--- config.mk ---
export PLATFORM = ihp-sg13g2
export DESIGN_NAME = alsu_cmd_sched
export DESIGN_NICKNAME = d
export VERILOG_FILES = /design/src/rtl/alsu_cmd_sched.sv
export SDC_FILE = /design/constraint.sdc
export NUM_CORES = 1
export LEC_CHECK = 0
export ABC_AREA = 0
export BUFFER_PORTS_ARGS = -buffer_cell sg13g2_buf_2
export CORE_MARGIN = 24
export CORE_UTILIZATION = 45
export DETAILED_ROUTE_END_ITERATION = 10
export PLACE_DENSITY = 0.78
export SETUP_SLACK_MARGIN = 0.05
export SYNTH_ARGS = -nofsm -noshare
export SYNTH_HDL_FRONTEND = slang
export SYNTH_SLANG_ARGS = --single-unit
--- constraint.sdc ---
create_clock -name clk -period 1.2 [get_ports clk]
set_input_delay 0 -clock clk [delete_from_list [all_inputs] [get_ports clk]]
set_output_delay 0 -clock clk [all_outputs]
set_load 0.02 [all_outputs]
--- src/rtl/alsu_cmd_sched.sv ---
// Two-port command scheduler for one ALSU; response 3 cycles after accept (3+count for shift/rotate).
// Grants only from IDLE, one command in flight; response is held until rsp_ready.
module alsu_cmd_sched #(
    parameter string ARB_MODE = "RR"
) (
    input  logic        clk,
    input  logic        rst,
    input  logic        req0_valid,
    output logic        req0_ready,
    input  logic [16:0] req0_cmd,
    input  logic        req1_valid,
    output logic        req1_ready,
    input  logic [16:0] req1_cmd,
    output logic        rsp_valid,
    input  logic        rsp_ready,
    output logic [5:0]  rsp_data,
    output logic        rsp_err,
    output logic        rsp_id,
    output logic        busy,
    output logic [2:0]  alsu_a,
    output logic [2:0]  alsu_b,
    output logic [2:0]  alsu_opcode,
    output logic        alsu_cin,
    output logic        alsu_serial_in,
    output logic        alsu_direction,
    output logic        alsu_red_op_a,
    output logic        alsu_red_op_b,
    output logic        alsu_bypass_a,
    output logic        alsu_bypass_b,
    input  logic [5:0]  alsu_out,
    input  logic [15:0] alsu_leds
);

    typedef struct packed {
        logic       red_b;
        logic       red_a;
        logic [2:0] count;
        logic       direction;
        logic       serial_in;
        logic       cin;
        logic [2:0] opcode;
        logic [2:0] b;
        logic [2:0] a;
    } cmd_t;

    localparam logic [2:0] S_IDLE = 3'd0;
    localparam logic [2:0] S_LOAD = 3'd1;
    localparam logic [2:0] S_EXEC = 3'd2;
    localparam logic [2:0] S_CAPT = 3'd3;
    localparam logic [2:0] S_RESP = 3'd4;

    localparam bit FIXED_PRIO = (ARB_MODE == "FIXED0");

    logic [2:0] state;
    logic [2:0] remaining;
    cmd_t       cmd_q;
    cmd_t       gnt_cmd;
    logic       cur_id;
    logic       last_grant;
    logic       gnt_vld;
    logic       gnt_id;

    function automatic logic is_shift(input logic [2:0] op);
        return op[2:1] == 2'b10;
    endfunction

    // Grant is held off while rst is high so ready reads 0 throughout reset.
    always_comb begin
        gnt_vld = (state == S_IDLE) && !rst && (req0_valid || req1_valid);
        if (req0_valid && req1_valid) begin
            gnt_id = FIXED_PRIO ? 1'b0 : ~last_grant;
        end else begin
            gnt_id = req1_valid;
        end
        gnt_cmd = gnt_id ? cmd_t'(req1_cmd) : cmd_t'(req0_cmd);
    end

    assign req0_ready = gnt_vld && !gnt_id;
    assign req1_ready = gnt_vld && gnt_id;
    assign rsp_valid  = (state == S_RESP);
    assign busy       = (state != S_IDLE);

    always_ff @(posedge clk or posedge rst) begin
        if (rst) begin
            state      <= S_IDLE;
            remaining  <= 3'd0;
            cmd_q      <= '0;
            cur_id     <= 1'b0;
            last_grant <= 1'b1;
            rsp_data   <= 6'd0;
            rsp_err    <= 1'b0;
            rsp_id     <= 1'b0;
        end else begin
            case (state)
                S_IDLE: begin
                    if (gnt_vld) begin
                        cmd_q      <= gnt_cmd;
                        cur_id     <= gnt_id;
                        last_grant <= gnt_id;
                        state      <= is_shift(gnt_cmd.opcode) ? S_LOAD : S_EXEC;
                    end
                end
                S_LOAD: begin
                    remaining <= cmd_q.count;
                    state     <= (cmd_q.count != 3'd0) ? S_EXEC : S_CAPT;
                end
                S_EXEC: begin
                    if (!is_shift(cmd_q.opcode) || (remaining == 3'd1)) begin
                        state <= S_CAPT;
                    end else begin
                        remaining <= remaining - 3'd1;
                    end
                end
                S_CAPT: begin
                    rsp_data <= alsu_out;
                    rsp_err  <= |alsu_leds;
                    rsp_id   <= cur_id;
                    state    <= S_RESP;
                end
                S_RESP: begin
                    if (rsp_ready) begin
                        state <= S_IDLE;
                    end
                end
                default: state <= S_IDLE;
            endcase
        end
    end

    // LOAD seeds the ALSU output register with A so shifts never see stale data.
    always_comb begin
        alsu_a         = 3'd0;
        alsu_b         = 3'd0;
        alsu_opcode    = 3'd0;
        alsu_cin       = 1'b0;
        alsu_serial_in = 1'b0;
        alsu_direction = 1'b0;
        alsu_red_op_a  = 1'b0;
        alsu_red_op_b  = 1'b0;
        alsu_bypass_a  = 1'b0;
        alsu_bypass_b  = 1'b0;
        case (state)
            S_LOAD: begin
                alsu_bypass_a = 1'b1;
                alsu_a        = cmd_q.a;
            end
            S_EXEC: begin
                alsu_a         = cmd_q.a;
                alsu_b         = cmd_q.b;
                alsu_opcode    = cmd_q.opcode;
                alsu_cin       = cmd_q.cin;
                alsu_serial_in = cmd_q.serial_in;
                alsu_direction = cmd_q.direction;
                alsu_red_op_a  = cmd_q.red_a;
                alsu_red_op_b  = cmd_q.red_b;
            end
            default: ;
        endcase
    end

endmodule
---- Word-level counts from Yosys, hierarchy flattened ----
Cells that the tools add are included.
word-level totals
  latch bits .............................. 0
  input port bits ......................... 61
  output and inout bits ................... 28
  bits in registers ....................... 33
  memory bits (writable) .................. 0
  memories kept ........................... 0
  ROM bits ................................ 0
operators by class
  muxes and demuxes ....................... 19
  divide/modulo/power cells ............... 0
  $add $sub $neg .......................... 1
  multiply operators ...................... 0
  order comparisons ....................... 0
  eq/ne operators ......................... 11
  bitwise operators ....................... 1
  reduce and logical (&&, ||, !) cells .... 19
  shift operators ......................... 0
operators by type and width
  operator                                                count
  two-way mux 3 bit                                       7
  two-way mux 17 bit                                      1
  OR reduction 16 bit                                     1
  one-hot mux 3 bit (5 select lines)                      1
  two-way mux 1 bit                                       8
  equality test 3 x 1 -> 1 bit (second input constant)    2
  equality test 3 x 2 -> 1 bit (second input constant)    2
  inequality test 2 bit (second input constant)           3
  one-hot mux 3 bit (2 select lines)                      1
  nonzero test 3 bit                                      2
  logical AND 1 bit                                       5
  equality test 2 bit (second input constant)             2
  AND reduction 2 bit                                     2
  equality test 3 bit (second input constant)             1
  zero test 1 bit                                         3
  zero test 3 bit                                         1
  AND reduction 3 bit                                     1
  subtractor 3 x 1 -> 3 bit (second input constant)       1
  logical OR 1 bit                                        2
  two-way mux 2 bit                                       1
  inequality test 2 x 1 -> 1 bit (second input constant)  1
  nonzero test 2 bit                                      1
  OR reduction 2 bit                                      1
  inverter 1 bit                                          1

---- Logic depth before layout (Yosys ltp) ----
Gate-level depths: netlist of the first run.
  word-level depth ........................ 7
  mapped depth ............................ 6
  depth with buffers taken out ............ 5

---- Worst setup path before layout of the first run ----
OpenSTA, ideal clock, no wires.
  path kind ............................... register to register
  from .................................... register state[1]
  to ...................................... register last_grant
  buffers on the path ..................... 2
  arrival ................................. 0.881 ns
  cell stages (with the launch flop) ...... 7
  path slack .............................. 0.197 ns
  clock period less this slack ............ 1.003 ns
  cell sequence ........................... dfrbpq_1 -> buf_8 -> nor3_2 -> inv_2 -> nor3_2 -> buf_8 -> mux2_1
between the ends
  cells in the longest elaborated chain, start to end .. 4
ends and longest elaborated chain
  element                                   RTL line  source
  start, declared                           54        logic [2:0] state;
  start signal, assigned                    100       state <= is_shift(gnt_cmd.opcode) ? S_LOAD : S_EXEC;
  start signal, assigned                    105       state <= (cmd_q.count != 3'd0) ? S_EXEC : S_CAPT;
  zero test 3 bit (*)                       69, 94
  logical AND 1 bit (2 in series)           69        gnt_vld = (state == S_IDLE) && !rst && (req0_valid || req1_valid);
  AND reduction 2 bit (no source line) (*)  -
  end signal, assigned                      99        last_grant <= gnt_id;
  end, declared                             59        logic last_grant;
Mark *: on every way between the ends. The rest lies on a longest branch, timed or not.
A chain may end at the register's enable or synchronous reset.

---- Worst setup path after layout of the first run ----
  from .................................... register state[1]
  to ...................................... output req0_ready
between the ends
  cells in the longest elaborated chain, start to end .. 4
ends and longest elaborated chain
  element                          RTL line  source
  zero test 3 bit                  69
  logical AND 1 bit (2 in series)  69
  logical AND 1 bit                78        assign req0_ready = gnt_vld && !gnt_id;
  end, declared                    9         output logic req0_ready,
No other way between the ends.

==> flow_summary.toml, run 1 <==
[synthesis]
synth-simple-area-share_pct = 15.55
netlist_area_sq_um = 3290
synth_xor_area_share_pct = 0
yosys-top-cells-area = "dfrbpq_1, mux2_1, and2_1"
ys_types = 27
synth_comb_area_leader = "multiplexers"
yosys_warnings = 1
synthMuxAreaShare_pct = 24.32
yosys.area.top_type = "dfrbpq_1"
synth_top_area_share_pct = 49.15
synth-seq-area-share_pct = 49.15
syn_inst = 169
synth_compound_area_share_pct = 5.624
ys_seq_elements = 33
avgSynthCellArea_sq_um = 19.46
synthesis.nets = 230

[final_layout]
syn_to_final_growth_pct = 40.82
nets = 360
drive_above_1_share_pct = 39.14
diodes = 0
fin_cells = 304

[timing]
rsz0062_at_grt = "yes"
drv_fanout = 0
fin_skew_ps = 3.013
worst_slew_pin_slew_ps = 213.2
setup-tns-final_ps = 0
final_hold_viol_count = 0
period_share_pct = 92.63
fin_crit_ps = 1112
fmaxAchievable_mhz = 899.6
finalSetupViolCount = 0
maxSlewViolCount = 0
slew_headroom_pct = 91.50

[power_and_ir_drop]
power_density_nw_per_um2 = 1087
ir_worst_vdd_uv = 6867
leakage_nw = 172.0
totalPowerFinal_mw = 5.037

[run_status]
status = "finished clean"

[setup_path]
worstReg2RegStart = "state[1]"
critPathKind = "reg -> out"
start_kind = "flip-flop"
critical_path.max_stage_delay_ps = 210
rr_endpoint = "cmd_q[3]"
end_kind = "primary output"
crit_top_cell = "buf_8"
r2r_cells = 7
setup.worst_path.start = "state[1]"
cp_slowest_cell = "dfrbpq_2"
crit_chain = "nor3_2, inv_2, nor3_2, buf_8, buf_8, and2_1, buf_8"
worstPathArrival_ps = 1110
worstPathMaxFanout = 8
worst_ep_required_time_ps = 1200
ff2ff_setup_slack_ps = 90

[global_route]
grt.total_usage_pct = 6.218
gr-usage-metal3_pct = 10.14
gr-usage-metal4_pct = 0
grt_pass1_vias = 1715
grtUsagemetal2_pct = 15.31
grt_max_degree = 9
grt_pass1_wl_microns = 11710
grt_antenna_before_repair = 0
top_usage_layer = "Metal2"
grt_overflow = 0

[floorplanning]
taps = 0
die_w_microns = 133.5
dieArea_sq_um = 17820
initial_core_util_pct = 48.50
core_sq_um = 6782
die_h_microns = 133.5
pin_count = 89
std_cell_rows = 21

[drt]
vias = 1634
drtPass1Iterations = 4
routed-wl-metal3_microns = 3388
drt-metal2-wl_microns = 4539
wirelength_microns = 8041
remaining_drc_errors = 0
via_per_inst = 5.375
wl_metal4_microns = 112
ant_nets = 0
drt_first_iter_violations = 67
wl_per_cell_microns = 26.45

[clocking]
htreeDepth = 3
cts_buffer_depth = 2
numCtsBuffers = 9
cts.sinks = 33
clk_pin_slew_ps = 40
cts_tree = "done"
worstSkewPairLatency_ps = 220
cts_root_buffer = "buf_4"

[hold_path]
min_path_cells = 3
min_from = "rst"
worstHoldPathType = "in -> reg"
worstHoldEndpoint = "state[1]"

[placement]
post-dp-hpwl_microns = 6504
portBuffers = 87
dp.cells = 271
routabilityCongestion = 0.5634

[flow_run]
maxCapViolCount = 0
[per-layer routing]
| layer | vias up | share of wire [%] |
|---|---|---|
| Metal1 | 881 | - |
| Metal2 | 733 | 56 |
| Metal3 | 20 | 42 |
| Metal4 | 0 | 1.4 |
| Metal5 | - | 0 |
[synth_stat cells]
library cell  instances
dfrbpq_1             33
a21o_1                2
nor4_1                4
nor3_1                3
a221oi_1              2
mux2_1               43
inv_1                 9
nand3b_1              1
a21oi_1               6
nand2_1               6
a22oi_1               2
buf_2                 3
tielo                 1
or4_1                 1
and2_1               15
inv_2                 1
and4_1                1
nand2b_1              5
o21ai_1               6
nor2_1                8
nor3_2                2
nand4_1               1
buf_1                 2
mux2_2                1
nor2b_1               5
buf_8                 3
nand3_1               3
[kinds of logic after synthesis]
kind of cell	after synthesis
buffers and inverters	18
AOI/OAI and AO/OA	18
and+or+nand+nor	55
muxes	44
DFF	33
other	1
[critical path, delay by kind of cell (launching register included)]
kind / cells / cell delay (ps)
and+or+nand+nor: 3 / 350
buffers and inverters: 4 / 330
DFF: 1 / 210
[worst max path at each step]
stage | slack (ps) | cells past startpoint | to
6_report | 90 | 7 | req0_ready
5_1_grt | 20 | 7 | req0_ready
4_1_cts | 40 | 8 | req1_ready
3_5_place_dp | -50 | 6 | cmd_q[1]
3_3_place_gp | 180 | 6 | alsu_opcode[1]
2_1_floorplan | 200 | 6 | last_grant
[where the power goes]
group	switching [mW]	internal, mW
clock	0.262	0.291
combinational	0.941	1.09
sequential	0.219	2.23
[flip-flops by register name, summed over array words and instances, names as in the netlist]
register,flops
rsp_id,1
cur_id,1
remaining,3
rsp_err,1
rsp_data,6
state,3
last_grant,1
cmd_q,17
[per-stage QoR]
stage | instance area [sq um] | hold WS [ps] | utilization (%) | setup slack, ps
6_report | 4632 | 27.68 | 68.30 | 88.40
5_1_grt | 4632 | 21.92 | 68.30 | 15.88
4_1_cts | 4489 | 14.99 | 66.19 | 44.60
3_5_place_dp | 4173 | 162.6 | 61.53 | -50.52
3_3_place_gp | 4159 | 177.6 | 61.32 | 182.3
2_1_floorplan | 3290 | 81.55 | - | 197.3
[layout by cell type, fill, tap and decap left out]
| master | count |
|---|---|
| a21o_1 | 2 |
| a21oi_1 | 6 |
| a221oi_1 | 2 |
| a22oi_1 | 2 |
| and2_1 | 15 |
| and4_1 | 1 |
| buf_1 | 23 |
| buf_2 | 89 |
| buf_4 | 11 |
| buf_8 | 6 |
| dfrbpq_1 | 29 |
| dfrbpq_2 | 4 |
| dlygate4sd3_1 | 7 |
| inv_1 | 16 |
| inv_2 | 1 |
| mux2_1 | 43 |
| mux2_2 | 1 |
| nand2_1 | 4 |
| nand2_2 | 2 |
| nand2b_1 | 4 |
| nand2b_2 | 1 |
| nand3_1 | 3 |
| nand3b_1 | 1 |
| nand4_1 | 1 |
| nor2_1 | 7 |
| nor2_2 | 1 |
| nor2b_1 | 4 |
| nor2b_2 | 1 |
| nor3_1 | 3 |
| nor3_2 | 2 |
| nor4_1 | 4 |
| o21ai_1 | 6 |
| or4_1 | 1 |
| tielo | 1 |
[area by class of cell]
| class | instances | area [sq um] |
|---|---|---|
| clock buffers | 9 | 130.6 |
| clock inverters | 7 | 38.10 |
| fillers | 318 | 2150 |
| inverters | 10 | 56.25 |
| multi-input cells | 117 | 1517 |
| flip-flops and latches | 33 | 1624 |
| tie cells | 1 | 7.258 |
| repair buffers | 127 | 1259 |
[what timing repair did]
action / in CTS / in global routing
endpoints found under the hold margin: 7 / 0
hold buffers: 7 / 0
pin swaps: 3 / 4
setup buffers: 2 / 8
gates resized for setup: 6 / 15
setup endpoints to repair: 24 / 16
Note: power is estimated with default switching activity, not from simulation.
==> inputs of run 2 (changes only) <==
--- a/config.mk
+++ b/config.mk
@@ -10,7 +10,7 @@
 export CORE_MARGIN = 24
 export CORE_UTILIZATION = 45
 export DETAILED_ROUTE_END_ITERATION = 10
-export PLACE_DENSITY = 0.78
+export PLACE_DENSITY = 0.76
 export SETUP_SLACK_MARGIN = 0.05
 export SYNTH_ARGS = -nofsm -noshare
 export SYNTH_HDL_FRONTEND = slang
==> flow_summary.toml, run 2 (same netlist as run 1, synthesis figures left out) <==
[run_status]
status = "finished clean"

[power_and_ir_drop]
totalPowerFinal_mw = 4.988
leakage_nw = 173.4
power_density_nw_per_um2 = 1098
ir_worst_vdd_uv = 16990

[setup_path]
critical_path.max_stage_delay_ps = 200
critPathKind = "reg -> out"
setup.worst_path.start = "state[2]"
crit_chain = "nor3_2, inv_2, nor3_2, buf_8, and2_1, buf_8"
worstPathMaxFanout = 6
cp_slowest_cell = "dfrbpq_2"
worst_ep_required_time_ps = 1200
start_kind = "flip-flop"
crit_family = "simple AND/OR/NAND/NOR gates"
worstReg2RegStart = "state[2]"
rr_endpoint = "cmd_q[5]"
r2r_cells = 7
end_kind = "primary output"
ff2ff_setup_slack_ps = 80
worstPathArrival_ps = 1120
path_buf_inv = 3

[timing]
rsz0062_at_grt = "yes"
fmaxAchievable_mhz = 889.9
drv_fanout = 0
finalSetupViolCount = 0
worst_slew_pin_slew_ps = 220.0
period_share_pct = 93.65
hold_slack_ps = 30.35
fin_crit_ps = 1124
final_hold_viol_count = 0
fin_skew_ps = 3.781
slew_headroom_pct = 91.23
maxSlewViolCount = 0
setup-tns-final_ps = 0

[hold_path]
worstHoldEndpoint = "state[1]"
worstHoldPathType = "in -> reg"
min_path_cells = 3
min_from = "rst"

[drt]
wirelength_microns = 8233
wl_per_cell_microns = 27.54
wl_metal4_microns = 85
remaining_drc_errors = 0
routed-wl-metal3_microns = 3387
drt-metal2-wl_microns = 4759
drtPass1Iterations = 4
via_per_inst = 5.324
drt_first_iter_violations = 81
vias = 1592
ant_nets = 0

[global_route]
grt_overflow = 0
grt_pass1_wl_microns = 11860
grt_antenna_before_repair = 0
grt.total_usage_pct = 6.275
grt_max_degree = 9
grt_pass1_vias = 1638

[final_layout]
drive_above_1_share_pct = 38.46
diodes = 0
final_common_cell = "buf_2"
nets = 355
largest_register_ffs = 17
finalInstanceArea_sq_um = 4543
largest_register = "cmd_q"
final_cell_mix = "buf_2, mux2_1, dfrbpq_1"
syn_to_final_growth_pct = 38.11
top_regs = "cmd_q (17), rsp_data (6)"

[placement]
portBuffers = 87
routabilityCongestion = 0.5643
post-dp-hpwl_microns = 6496
place_area_sq_um = 4102

[floorplanning]
die_h_microns = 133.5
dieArea_sq_um = 17820
core_sq_um = 6782
initial_core_util_pct = 48.50
taps = 0
die_w_microns = 133.5
pin_count = 89
std_cell_rows = 21

[clocking]
cts_root_buffer = "buf_4"
worstSkewPairLatency_ps = 220
numCtsBuffers = 9
cts_tree = "done"
cts.sinks = 33
cts_buffer_depth = 2
htreeDepth = 3
clk_pin_slew_ps = 40

[flow_run]
maxCapViolCount = 0
## run 2: changes by cell type in the layout (fill, tap and decap cells not counted), moves of 2 or more
cell,previous run,this run
buf_4,11,9
buf_1,23,20
buf_8,6,4
buf_2,89,91
## run 2: report_power, final
| part | total (mW) | switching [mW] | internal, mW |
|---|---|---|---|
| clock | 0.568 | 0.276 | 0.292 |
| combinational | 1.97 | 0.935 | 1.04 |
| sequential | 2.45 | 0.220 | 2.23 |
## run 2: timing repair
item | 4_1_cts | 5_1_grt
gates cloned | 0 | 0
setup buffers | 0 | 10
endpoints found under the hold margin | 7 | 0
hold buffers | 7 | 0
pin swaps | 0 | 2
resized for setup | 4 | 14
endpoints found under the setup margin | 13 | 13
## run 2: worst max path at each step
| stage | end | slack, ps | depth (start not counted) |
|---|---|---|---|
| 2_1_floorplan | last_grant | 200 | 6 |
| 3_3_place_gp | cmd_q[16] | 180 | 5 |
| 3_5_place_dp | cmd_q[16] | 140 | 5 |
| 4_1_cts | req1_ready | 50 | 6 |
| 5_1_grt | req1_ready | -10 | 6 |
| 6_report | req1_ready | 80 | 6 |
## run 2: metrics by stage
step,util (%),setup WS (ps),cells
3_5_place_dp,60.49,144.2,266
2_1_floorplan,-,197.3,169
5_1_grt,66.99,-10.02,299
6_report,66.99,76.25,299
4_1_cts,64.82,54.91,289
3_3_place_gp,60.49,179.0,266
## run 2: cell type report
type                            count  area, sq um
Multi-Input combinational cell    117         1508
Sequential cell                    33         1622
Clock inverter                      7        38.10
Tie cell                            1        7.258
Fill cell                         332         2239
Timing Repair Buffer              122         1179
Clock buffer                        9        130.6
Inverter                           10        58.06
## run 2: worst min-delay path, stage by stage
cell and delay (ps):
buf_2 70, or4_1 90, a21oi_1 60
## run 2: per-layer routing
layer | GRT usage (%) | share of wire, %
Metal3 | 9.440 | 41
Metal5 | 0 | 0
Metal2 | 16.48 | 58
Metal4 | 0 | 1.0
